--- src/rtl/act_arb_pkg.sv ---
// Shared types and width helpers for the activation-unit arbiter.
package act_arb_pkg;

  typedef enum logic {
    IDLE  = 1'b0,
    BURST = 1'b1
  } state_t;

  function automatic int idx_w(input int n);
    return (n > 1) ? $clog2(n) : 1;
  endfunction

  localparam int DEF_CHANNELS   = 16;
  localparam int DEF_REQUESTERS = 4;
  localparam int DEF_CW         = idx_w(DEF_CHANNELS);
  localparam int DEF_RW         = idx_w(DEF_REQUESTERS);

  // Requester tag travelling alongside a beat through the activation unit.
  typedef struct packed {
    logic              valid;
    logic [DEF_RW-1:0] id;
  } tag_t;

endpackage

--- src/rtl/act_tag_pipe.sv ---
// DEPTH-stage shift register of requester tags; bit W-1 of each tag is its valid.
module act_tag_pipe #(
  parameter int DEPTH = 2,
  parameter int W     = 3
) (
  input  logic         clk,
  input  logic         rst,
  input  logic [W-1:0] tag_in,
  output logic [W-1:0] tag_out,
  output logic         any_valid
);

  logic [W-1:0] stage [DEPTH];

  always_ff @(posedge clk or posedge rst) begin
    if (rst) begin
      for (int i = 0; i < DEPTH; i++) stage[i] <= '0;
    end else begin
      stage[0] <= tag_in;
      for (int i = 1; i < DEPTH; i++) stage[i] <= stage[i-1];
    end
  end

  assign tag_out = stage[DEPTH-1];

  always_comb begin
    any_valid = 1'b0;
    for (int i = 0; i < DEPTH; i++) any_valid = any_valid | stage[i][W-1];
  end

endmodule

--- src/rtl/act_arbiter.sv ---
// Round-robin, burst-locked arbiter in front of a shared ReLU unit, with tag-based result routing.
// Optional ACT_ARB_CHECK_EN: sticky err on tag/act_valid_in mismatch and rsp gated by both.
//
//   state | meaning
//   IDLE  | no grant; pick next requester at/after rr_ptr
//   BURST | grant_id owns the unit until last beat or CHANNELS beats
module act_arbiter
  import act_arb_pkg::*;
#(
  parameter int N           = 16,
  parameter int CHANNELS    = 16,
  parameter int REQUESTERS  = 4,
  parameter int ACT_LATENCY = 2,
  localparam int CW = idx_w(CHANNELS),
  localparam int RW = idx_w(REQUESTERS)
) (
  input  logic                       clk,
  input  logic                       rst,
  input  logic [REQUESTERS-1:0]      req_valid,
  input  logic [REQUESTERS*N-1:0]    req_data,
  input  logic [REQUESTERS*CW-1:0]   req_channel,
  input  logic [REQUESTERS-1:0]      req_last,
  output logic [REQUESTERS-1:0]      req_ready,
  output logic [N-1:0]               act_data_out,
  output logic [CW-1:0]              act_channel_out,
  output logic                       act_valid_out,
  input  logic [N-1:0]               act_data_in,
  input  logic [CW-1:0]              act_channel_in,
  input  logic                       act_valid_in,
  output logic [REQUESTERS-1:0]      rsp_valid,
  output logic [N-1:0]               rsp_data,
  output logic [CW-1:0]              rsp_channel,
  output logic [RW-1:0]              grant_id,
  output logic                       busy,
  output logic                       err
);

  state_t                state, state_nx;
  logic [RW-1:0]         rr_ptr, pick, cand, act_id_q;
  logic [CW-1:0]         beat_cnt;
  logic                  found, accept, last_beat;
  tag_t                  tag_in, tag_out;
  logic                  tag_any, rsp_fire;
  logic [REQUESTERS-1:0] rsp_onehot;

  always_comb begin
    found = 1'b0;
    pick  = rr_ptr;
    cand  = '0;
    for (int i = 0; i < REQUESTERS; i++) begin
      cand = RW'((int'(rr_ptr) + i) % REQUESTERS);
      if (!found && req_valid[cand]) begin
        found = 1'b1;
        pick  = cand;
      end
    end
  end

  always_comb begin
    req_ready = '0;
    if (state == BURST) req_ready[grant_id] = 1'b1;
  end

  assign accept    = (state == BURST) && req_valid[grant_id];
  assign last_beat = accept && (req_last[grant_id] || (beat_cnt == CW'(CHANNELS - 1)));

  always_comb begin
    state_nx = state;
    case (state)
      IDLE:    if (found) state_nx = BURST;
      BURST:   if (last_beat) state_nx = IDLE;
      default: state_nx = IDLE;
    endcase
  end

  always_ff @(posedge clk or posedge rst) begin
    if (rst) begin
      state           <= IDLE;
      grant_id        <= '0;
      rr_ptr          <= '0;
      beat_cnt        <= '0;
      act_valid_out   <= 1'b0;
      act_data_out    <= '0;
      act_channel_out <= '0;
      act_id_q        <= '0;
    end else begin
      state         <= state_nx;
      act_valid_out <= accept;
      if (state == IDLE && found) begin
        grant_id <= pick;
        beat_cnt <= '0;
      end
      if (accept) begin
        act_data_out    <= req_data[int'(grant_id)*N +: N];
        act_channel_out <= req_channel[int'(grant_id)*CW +: CW];
        act_id_q        <= grant_id;
        beat_cnt        <= beat_cnt + 1'b1;
      end
      if (last_beat)
        rr_ptr <= (int'(grant_id) == REQUESTERS - 1) ? '0 : grant_id + 1'b1;
    end
  end

  // The tag enters alongside act_valid_out so its pipe output lines up with act_valid_in.
  always_comb begin
    tag_in.valid = act_valid_out;
    tag_in.id    = act_id_q;
  end

  act_tag_pipe #(
    .DEPTH (ACT_LATENCY),
    .W     ($bits(tag_t))
  ) u_tag_pipe (
    .clk       (clk),
    .rst       (rst),
    .tag_in    (tag_in),
    .tag_out   (tag_out),
    .any_valid (tag_any)
  );

  assign busy = (state == BURST) || act_valid_out || tag_any;

  always_comb begin
    rsp_onehot = '0;
    rsp_onehot[tag_out.id] = 1'b1;
  end

`ifdef ACT_ARB_CHECK_EN
  assign rsp_fire = tag_out.valid && act_valid_in;

  always_ff @(posedge clk or posedge rst) begin
    if (rst) err <= 1'b0;
    else     err <= err | (act_valid_in != tag_out.valid);
  end
`else
  logic unused_valid_in;
  assign unused_valid_in = act_valid_in;
  assign rsp_fire        = tag_out.valid;
  assign err             = 1'b0;
`endif

  always_ff @(posedge clk or posedge rst) begin
    if (rst) begin
      rsp_valid   <= '0;
      rsp_data    <= '0;
      rsp_channel <= '0;
    end else begin
      rsp_valid <= rsp_fire ? rsp_onehot : '0;
      if (rsp_fire) begin
        rsp_data    <= act_data_in;
        rsp_channel <= act_channel_in;
      end
    end
  end

endmodule

--- config.mk ---
export PLATFORM = ihp-sg13g2
export DESIGN_NAME = act_arbiter
export DESIGN_NICKNAME = d
export VERILOG_FILES = /design/src/rtl/act_arb_pkg.sv /design/src/rtl/act_tag_pipe.sv /design/src/rtl/act_arbiter.sv
export SDC_FILE = /design/constraint.sdc
export NUM_CORES = 1
export LEC_CHECK = 0
export BUFFER_PORTS_ARGS = -buffer_cell sg13g2_buf_2
export CAP_MARGIN = 10
export CORE_UTILIZATION = 36
export CTS_CLUSTER_DIAMETER = 120
export DETAILED_ROUTE_END_ITERATION = 10
export HOLD_SLACK_MARGIN = 0.15
export SYNTH_ARGS = -nofsm -noshare
export SYNTH_HDL_FRONTEND = slang
export SYNTH_HIERARCHICAL = 1
export SYNTH_SLANG_ARGS = --single-unit
export TNS_END_PERCENT = 10
--- constraint.sdc ---
create_clock -name clk -period 3.2 [get_ports clk]
set_input_delay 0.16 -clock clk [delete_from_list [all_inputs] [get_ports clk]]
set_output_delay 0.16 -clock clk [all_outputs]
set_load 0.1 [all_outputs]
==> results_dict.tcl, run 1 <==
set metrics [dict create \
    status "finished, violations left" \
    violations "fanout limit" \
    crit_path_start_kind "flop" \
    tap_cells 0 \
    slew_viol_final 0 \
    placedCellCount 376 \
    cts.sinks 62 \
    p_leak_uw 0.507 \
    rsz0062_at_grt "no" \
    synthTopCellsByArea "dfrbpq_1, mux2_1, mux4_1" \
    fin_crit_ns 1.71 \
    grt_pass1_vias 2599 \
    dieHeight_um 158 \
    post_cts.repair.setup_buffers 0 \
    post-route-period-util_pct 53.5 \
    cts_resized 0 \
    syn_nets 319 \
    synth_top_area_share_pct 55.7 \
    multiInputGateArea_sq_um 2200 \
    num-fill-cells 792 \
    start_util_pct 36.8 \
    p_sw_share_pct 39.8 \
    antenna_found_initial 0 \
    synthCells 208 \
    mostFrequentLayoutCell "buf_2" \
    ff_latch_area_sq_um 3040 \
    drtPass1Iterations 4 \
    internal-power_uw 2780 \
    crit_fanout 8 \
    drt_iter0_drc 59 \
    worstPathRequired_ns 3.41 \
    slew-limit-headroom_pct 85.5 \
    synth_area_sq_um 5450 \
    criticalPathCategory "reg2reg" \
    hold_violations 0 \
    nets 530 \
    combPwrFrac_pct 50.2 \
    portBuffers 161 \
    fmax_mhz 584 \
    tritoncts "done" \
    power_density_nw_per_um2 601 \
    finClkSkew_ns 0.00222 \
    clockPowerShare_pct 12.5 \
    rows 32 \
    worstHoldPathType "in2reg" \
    die-area_sq_um 25000 \
    area_growth_pct 41.3 \
    whs_ns 0.179 \
    layout_common_cells "buf_2, dfrbpq_1, mux2_1" \
    grt_max_degree 17 \
    ys_ff_latch 62 \
    clk_latency_ns 0.32 \
    setup_viol 0 \
    critPathArrivalTime_ns 1.92 \
    antenna_cells 0 \
    cts_root_buf "buf_4" \
    postCtsHoldBufs 23 \
    grt_pass1_wl_um 18300 \
    yosysWarnings 4 \
    die_w_um 158 \
    routed_wl_um 12300 \
    synth_top_flop_cell "dfrbpq_1" \
    place_congestion 0.560 \
    coreArea_sq_um 14800 \
    ir_worst_vdd_v 0.00621 \
    avgSynthCellArea_sq_um 26.2 \
    track_usage_pct 6.66 \
    seqPwrFrac_pct 37.3 \
    tightest_slew_ns 0.364 \
    crit_path_end_kind "flop" \
    ys_seq_area_share_pct 55.7 \
    h-tree-depth 4 \
    layoutNonFillerInstCount 419 \
    via_per_inst 5.45 \
    num_io_pins 164 \
    clockBufferDepth 2 \
    drc 0 \
    post_route_cells_drive_above_1_share_pct 42.7 \
    yosysTopAreaCell "dfrbpq_1" \
    cts_buffers 17 \
    power_switching_uw 1840 \
    dpl.hpwl_um 9880 \
    wire_per_inst_um 29.4 \
    drv_fanout 1 \
    utilization_pct 52.0 \
    synth_cell_types 28 \
    fin_setup_tns_ns 0 \
    ant_nets 0 \
    grt_overflow 0 \
    clkTransAtPathRegs_ns 0.03 \
    timing.max_cap.violations 0 \
    via_count 2285 \
]
[path summary, 6_finish.rpt]
check | start | endpoint | slack [ns] | depth (start not counted)
max | grant_id[1] | act_data_out[11] | 1.49 | 7
min | req_channel[8] | act_channel_out[0] | 0.18 | 3
max reg2reg | grant_id[1] | act_data_out[11] | 1.49 | 7
min reg2reg | u_tag_pipe/stage[3] | u_tag_pipe/tag_out[0] | 0.19 | 0
max in group asynchronous | rst | act_channel_out[0] | 1.91 | 6
min in group asynchronous | rst | act_id_q[1] | 0.54 | 3
[sequential cells by signal, indices dropped and copies added (netlist names), 3 cells and up]
name	cells
rsp_valid	4
rsp_channel	4
act_channel_out	4
u_tag_pipe/tag_out	3
rsp_data	16
act_data_out	16
u_tag_pipe/stage	3
beat_cnt	4
[cell usage after synthesis, types with 2 or more instances]
master and number:
and2_1 4, and3_1 2, nand4_1 2, mux2_1 48, a22oi_1 2, nor2_1 6
o21ai_1 4, dfrbpq_1 62, or2_1 2, buf_8 3, a21o_1 2, inv_1 7
buf_1 10, nand2b_1 4, nor2b_1 5, xor2_1 5, mux4_1 21, nand2_1 9
[power groups by stage]
stage	logic (uW)	clock network (uW)	registers (uW)
finish	2320	578	1720
detailed placement	2310	0	1730
floorplan	971	0	2670
global route	2430	630	1760
CTS	2340	592	1730
global placement	2300	0	1720
[layout make-up]
type,instances,area share [%]
clock buffers,17,5.09
multi-input cells,123,28.6
flip-flops and latches,62,39.5
tie cells,1,0.0943
inverters,7,0.495
clock inverters,2,0.141
repair buffers,207,26.1
[per-stage QoR]
step           cell area [sq um]  setup WS, ns  power [uW]
6_report                    7700          1.49        4620
5_1_grt                     7700          1.30        4820
4_1_cts                     7680          1.43        4660
3_5_place_dp                6900          1.43        4050
3_3_place_gp                6900          1.47        4020
2_1_floorplan               5450          1.63        3640
[layer usage]
metal / vias to the layer above / wire length (um) / track usage, % / part of all wire (%)
Metal5: - / 0 / 0 / 0
Metal4: 0 / 64 / 0 / 0.52
Metal3: 12 / 5460 / 10.7 / 44
Metal2: 1027 / 6770 / 16.6 / 55
Metal1: 1246 / - / - / -
[logic make-up after synthesis]
family	count (synthesis)	share of synthesized area, %
xor gates and xnor gates	5	1.33
other	1	0.133
DFF	62	55.7
and+or+nand+nor	39	6.39
muxes	69	30.7
buffers and inverters	22	3.76
AOI/OAI and AO/OA	10	1.96
[critical path, stage by stage (launching register included)]
cell and delay (ns):
dfrbpq_1 0.28, buf_1 0.23, mux2_1 0.16, nor2b_1 0.12, nand2b_2 0.11, buf_1 0.21
buf_1 0.27, mux2_1 0.21
(Power assumes the default switching activity.)
==> inputs of run 2 (changes only) <==
Clock period 3.2 ns to 1.68 ns, I/O delays scaled along.
==> run 2 against run 1 <==
Largest power group unchanged. Critical endpoint is now act_data_out[0]. Register-to-register slack got worse by 1.4 ns. Setup slack got worse by 1.4 ns. First-iteration DRC count is 42% higher. Count of clock-buffer cells in the layout unchanged. Via count increased by 7.4%. Fmax is 8.7% higher. Largest cell class unchanged. The run still ends with fanout limit unresolved. Critical path depth is 2 lower. Critical path type unchanged.
==> results_dict.tcl, run 2 (same netlist as run 1, synthesis figures left out) <==
set metrics [dict create \
    tightest_slew_ns 0.263 \
    whs_ns 0.169 \
    fin_setup_tns_ns 0 \
    post_cts.repair.setup_buffers 0 \
    p_leak_uw 0.474 \
    start_util_pct 36.8 \
    placedCellCount 379 \
    power_uw 9140 \
    via_count 2453 \
    power_density_nw_per_um2 1090 \
    critPathArrivalTime_ns 1.78 \
    wire_per_inst_um 27.9 \
    mostFrequentLayoutCell "buf_2" \
    slew-limit-headroom_pct 89.5 \
    ant_nets 0 \
    wl_metal3_um 5570 \
    rsz0062_at_grt "no" \
    num-fill-cells 781 \
    crit_path_start_kind "flop" \
    seqPwrFrac_pct 36.1 \
    track_usage_pct 7.00 \
    clk_latency_ns 0.32 \
    holdPathStages 4 \
    die-area_sq_um 25000 \
    tritoncts "done" \
    ir_worst_vdd_v 0.0140 \
    internal-power_uw 5590 \
    grt_pass1_vias 2735 \
    post_route_cells_drive_above_1_share_pct 39.4 \
    tap_cells 0 \
    grt_max_degree 17 \
    cts.sinks 62 \
    dpl.hpwl_um 9870 \
    cts_buffers 17 \
    drc 0 \
    highest-signal-layer "Metal4" \
    timing.max_cap.violations 0 \
    slew_viol_final 0 \
    post-route-period-util_pct 93.8 \
    portBuffers 161 \
    clkTransAtPathRegs_ns 0.03 \
    hold_violations 0 \
    drv_fanout 1 \
    violations "fanout limit" \
    h-tree-depth 4 \
    place_congestion 0.556 \
    criticalPathCategory "reg2reg" \
    metal2_length_um 7290 \
    wl_metal4_um 101 \
    crit_path_end_kind "flop" \
    worstHoldPathType "in2reg" \
    antenna_cells 0 \
    combPwrFrac_pct 51.8 \
    status "finished, violations left" \
    fmax_mhz 635 \
    num_io_pins 164 \
    drt_iter0_drc 84 \
    drtPass1Iterations 4 \
    finClkSkew_ns 0.00373 \
    grt_overflow 0 \
    routed_wl_um 13000 \
    power_switching_uw 3550 \
    area_growth_pct 54.4 \
    setup_viol 0 \
    fin_crit_ns 1.58 \
    antenna_found_initial 0 \
    clockPowerShare_pct 12.1 \
    via_per_inst 5.29 \
    grt_pass1_wl_um 19400 \
    rows 32 \
    layoutNonFillerInstCount 464 \
    crit_fanout 8 \
    clockBufferDepth 2 \
    cts_root_buf "buf_4" \
    layout_common_cells "buf_2, dlygate4sd3_1, dfrbpq_1" \
    worstPathRequired_ns 1.89 \
    reg_top3 "act_data_out x16, rsp_data x16" \
    dieHeight_um 158 \
    coreArea_sq_um 14800 \
    nets 575 \
    die_w_um 158 \
    p_sw_share_pct 38.9 \
    reg2reg_depth 5 \
]
run 2: what timing repair did:
action	CTS	global route
gates resized for setup	0	2
hold buffers	66	0
endpoints found under the setup margin	0	7
hold endpoints to repair	57	0
run 2: routing by layer:
metal	track usage [%]	vias up
Metal4	0	0
Metal2	18.0	1098
Metal3	10.8	19
Metal5	0	-
Metal1	-	1336
run 2: metrics by stage:
stage / util, % / instance area [sq um] / setup WS [ns]
after floorplan: - / 5450 / 0.185
after global placement: 46.8 / 6930 / 0.335
after detailed placement: 46.8 / 6930 / 0.303
after CTS: 56.8 / 8410 / 0.0398
after global routing: 56.8 / 8410 / 0.00371
final: 56.8 / 8410 / 0.105
run 2: final cells by class:
| class | instances | area (sq um) | share of cell area (%) |
|---|---|---|---|
| inverters | 7 | 38.1 | 0.453 |
| repair buffers | 252 | 2730 | 32.4 |
| multi-input cells | 123 | 2200 | 26.1 |
| clock inverters | 2 | 10.9 | 0.129 |
| clock buffers | 17 | 392 | 4.66 |
| tie cells | 1 | 7.26 | 0.0863 |
| flip-flops and latches | 62 | 3040 | 36.1 |
run 2: worst paths after layout:
kind	from	end	slack [ns]
max	grant_id[1]	act_data_out[0]	0.10
min	req_valid[3]	act_id_q[0]	0.17
max reg2reg	grant_id[1]	act_data_out[0]	0.10
min reg2reg	u_tag_pipe/stage[4]	u_tag_pipe/tag_out[1]	0.19
max in group asynchronous	rst	rsp_data[7]	0.72
min in group asynchronous	rst	u_tag_pipe/tag_out[1]	0.48
run 2: critical path, cell delays in order, from the launching register on:
cell and delay [ns]:
dfrbpq_1 0.33, buf_1 0.21, buf_2 0.18, mux4_1 0.25
dlygate4sd3_1 0.38, mux2_1 0.11
run 2: power groups by stage:
stage	clock (uW)	combinational, uW	sequential, uW
3_5_place_dp	0	4390	3320
6_report	1100	4740	3300
5_1_grt	1190	4950	3370
4_1_cts	1130	4750	3310
3_3_place_gp	0	4380	3300
2_1_floorplan	0	1850	5080
==> inputs of run 3 (changes only) <==
Settings changed: CAP_MARGIN 10 to unset, CORE_UTILIZATION 36 to 48, GPL_TIMING_DRIVEN set to 0, PLACE_DENSITY set to 0.83.
==> run 3 against run 2 <==
The flow still finishes with violations (fanout limit). Fmax is 1.5% higher. Clock power is 7% higher. Sequential power hardly changed. First-iteration DRC count grew to 3.2 times the previous value. Setup slack better by 0.023 ns. Via count is 26% higher. Critical path depth is 1 higher. Critical endpoint is now req_ready[2].
==> results_dict.tcl, run 3 (same netlist as run 1, synthesis figures left out) <==
set metrics [dict create \
    setup_ws_ns 0.128 \
    track_usage_pct 13.0 \
    drt_iter0_drc 267 \
    dpl.hpwl_um 10700 \
    setup_viol 0 \
    worstPathRequired_ns 1.60 \
    via_per_inst 6.14 \
    drc 0 \
    clk_latency_ns 0.33 \
    tightest_slew_ns 0.272 \
    fin_area_sq_um 9040 \
    place_area_sq_um 7050 \
    crit_fanout 8 \
    grt_overflow 0 \
    cpPeakStageDelay_ns 0.24 \
    fmax_mhz 644 \
    place_congestion 0.584 \
    ir_worst_vdd_v 0.00765 \
    slew-limit-headroom_pct 89.2 \
    finClkSkew_ns 0.00933 \
    layoutNonFillerInstCount 504 \
    h-tree-depth 4 \
    cts_buffers 17 \
    clkTransAtPathRegs_ns 0.03 \
    cts.sinks 62 \
    post-route-period-util_pct 92.4 \
    violations "fanout limit" \
    tap_cells 0 \
    antenna_found_initial 0 \
    worstHoldPathType "in2reg" \
    area_growth_pct 66.0 \
    start_util_pct 50.3 \
    num-fill-cells 323 \
    grt_pass1_wl_um 27300 \
    critPathSlowestCell "dfrbpq_1" \
    critPathArrivalTime_ns 1.47 \
    multiInputGateArea_sq_um 2200 \
    wire_per_inst_um 37.6 \
    placedCellCount 389 \
    grt_max_degree 17 \
    path_buf_inv 5 \
    reg_top3 "act_data_out x16, rsp_data x16" \
    die-area_sq_um 20000 \
    rsz0062_at_grt "no" \
    hold_violations 0 \
    rows 27 \
    coreArea_sq_um 10800 \
    crit_path_end_kind "output port" \
    power_density_nw_per_um2 1050 \
    timing.max_cap.violations 0 \
    crit_top_cell "buf_2" \
    die_w_um 142 \
    drtPass1Iterations 4 \
    crit_family "buffers and inverters" \
    fin_crit_ns 1.55 \
    grt_pass1_vias 3285 \
    layout_common_cells "buf_2, dlygate4sd3_1, dfrbpq_1" \
    slew_viol_final 0 \
    cts_root_buf "buf_4" \
    post_route_cells_drive_above_1_share_pct 37.5 \
    via_count 3093 \
    clockBufferDepth 2 \
    mostFrequentLayoutCell "buf_2" \
    post_cts.repair.setup_buffers 0 \
    cp_cell_sequence "buf_8 > buf_4 > buf_1 > buf_2 > and2_1 > buf_2" \
    drv_fanout 1 \
    status "finished, violations left" \
    num_io_pins 164 \
    ant_nets 0 \
    p_leak_uw 0.221 \
    dieHeight_um 142 \
    crit_path_start_kind "flop" \
    tritoncts "done" \
    place_ws_ns -0.0872 \
    nets 615 \
    antenna_cells 0 \
    routed_wl_um 19000 \
    criticalPathCategory "reg2out" \
    portBuffers 161 \
    ff_latch_area_sq_um 3040 \
]
## run 3: path summary, 6_finish.rpt
check | end | from | cells after the start | slack (ns)
max | req_ready[2] | grant_id[1] | 6 | 0.13
min | act_id_q[0] | req_valid[3] | 4 | 0.17
max reg2reg | act_data_out[4] | grant_id[0] | 8 | 0.21
min reg2reg | u_tag_pipe/tag_out[1] | u_tag_pipe/stage[4] | 0 | 0.18
max in group asynchronous | rsp_data[5] | rst | 7 | 0.50
min in group asynchronous | u_tag_pipe/tag_out[1] | rst | 3 | 0.49
## run 3: through the flow
step | utilization (%) | setup TNS, ns | power, uW | hold WS, ns
floorplan | - | 0 | 6930 | 0.184
global placement | 63.8 | 0 | 7730 | 0.184
detailed placement | 65.2 | -0.619 | 7870 | 0.184
CTS | 83.4 | 0 | 9220 | 0.164
global route | 83.5 | 0 | 9770 | 0.177
finish | 83.5 | 0 | 9470 | 0.172
## run 3: tightest hold or removal path: cells and delay by family
kind | cells | cell delay (ns)
AOI/OAI and AO/OA | 1 | 0.08
buffers and inverters | 1 | 0.08
muxes | 1 | 0.13
and+or+nand+nor | 1 | 0.08
## run 3: per-layer routing
layer,vias to the layer above,wire length [um],GRT usage [%]
Metal1,1422,-,-
Metal4,0,1790,3.05
Metal5,-,0,0
Metal2,1508,10600,35.8
Metal3,163,6520,16.0
## run 3: repair_timing
action | in CTS | in global routing
endpoints found under the setup margin | 12 | 11
pin swaps | 0 | 0
gates resized for setup | 3 | 4
hold endpoints to repair | 52 | 0
hold buffers | 96 | 0
## run 3: power breakdown
part / switching, uW / internal [uW]
Sequential: 307 / 3000
Combinational: 3130 / 1850
Clock: 463 / 720
## run 3: area by class of cell
class,instances,share of cell area [%]
multi-input combinational,123,24.3
sequential,62,33.6
timing repair buffer,277,35.3
inverter,7,0.421
clock inverter,2,0.120
tie,1,0.0802
buffer,15,1.85
clock buffer,17,4.33
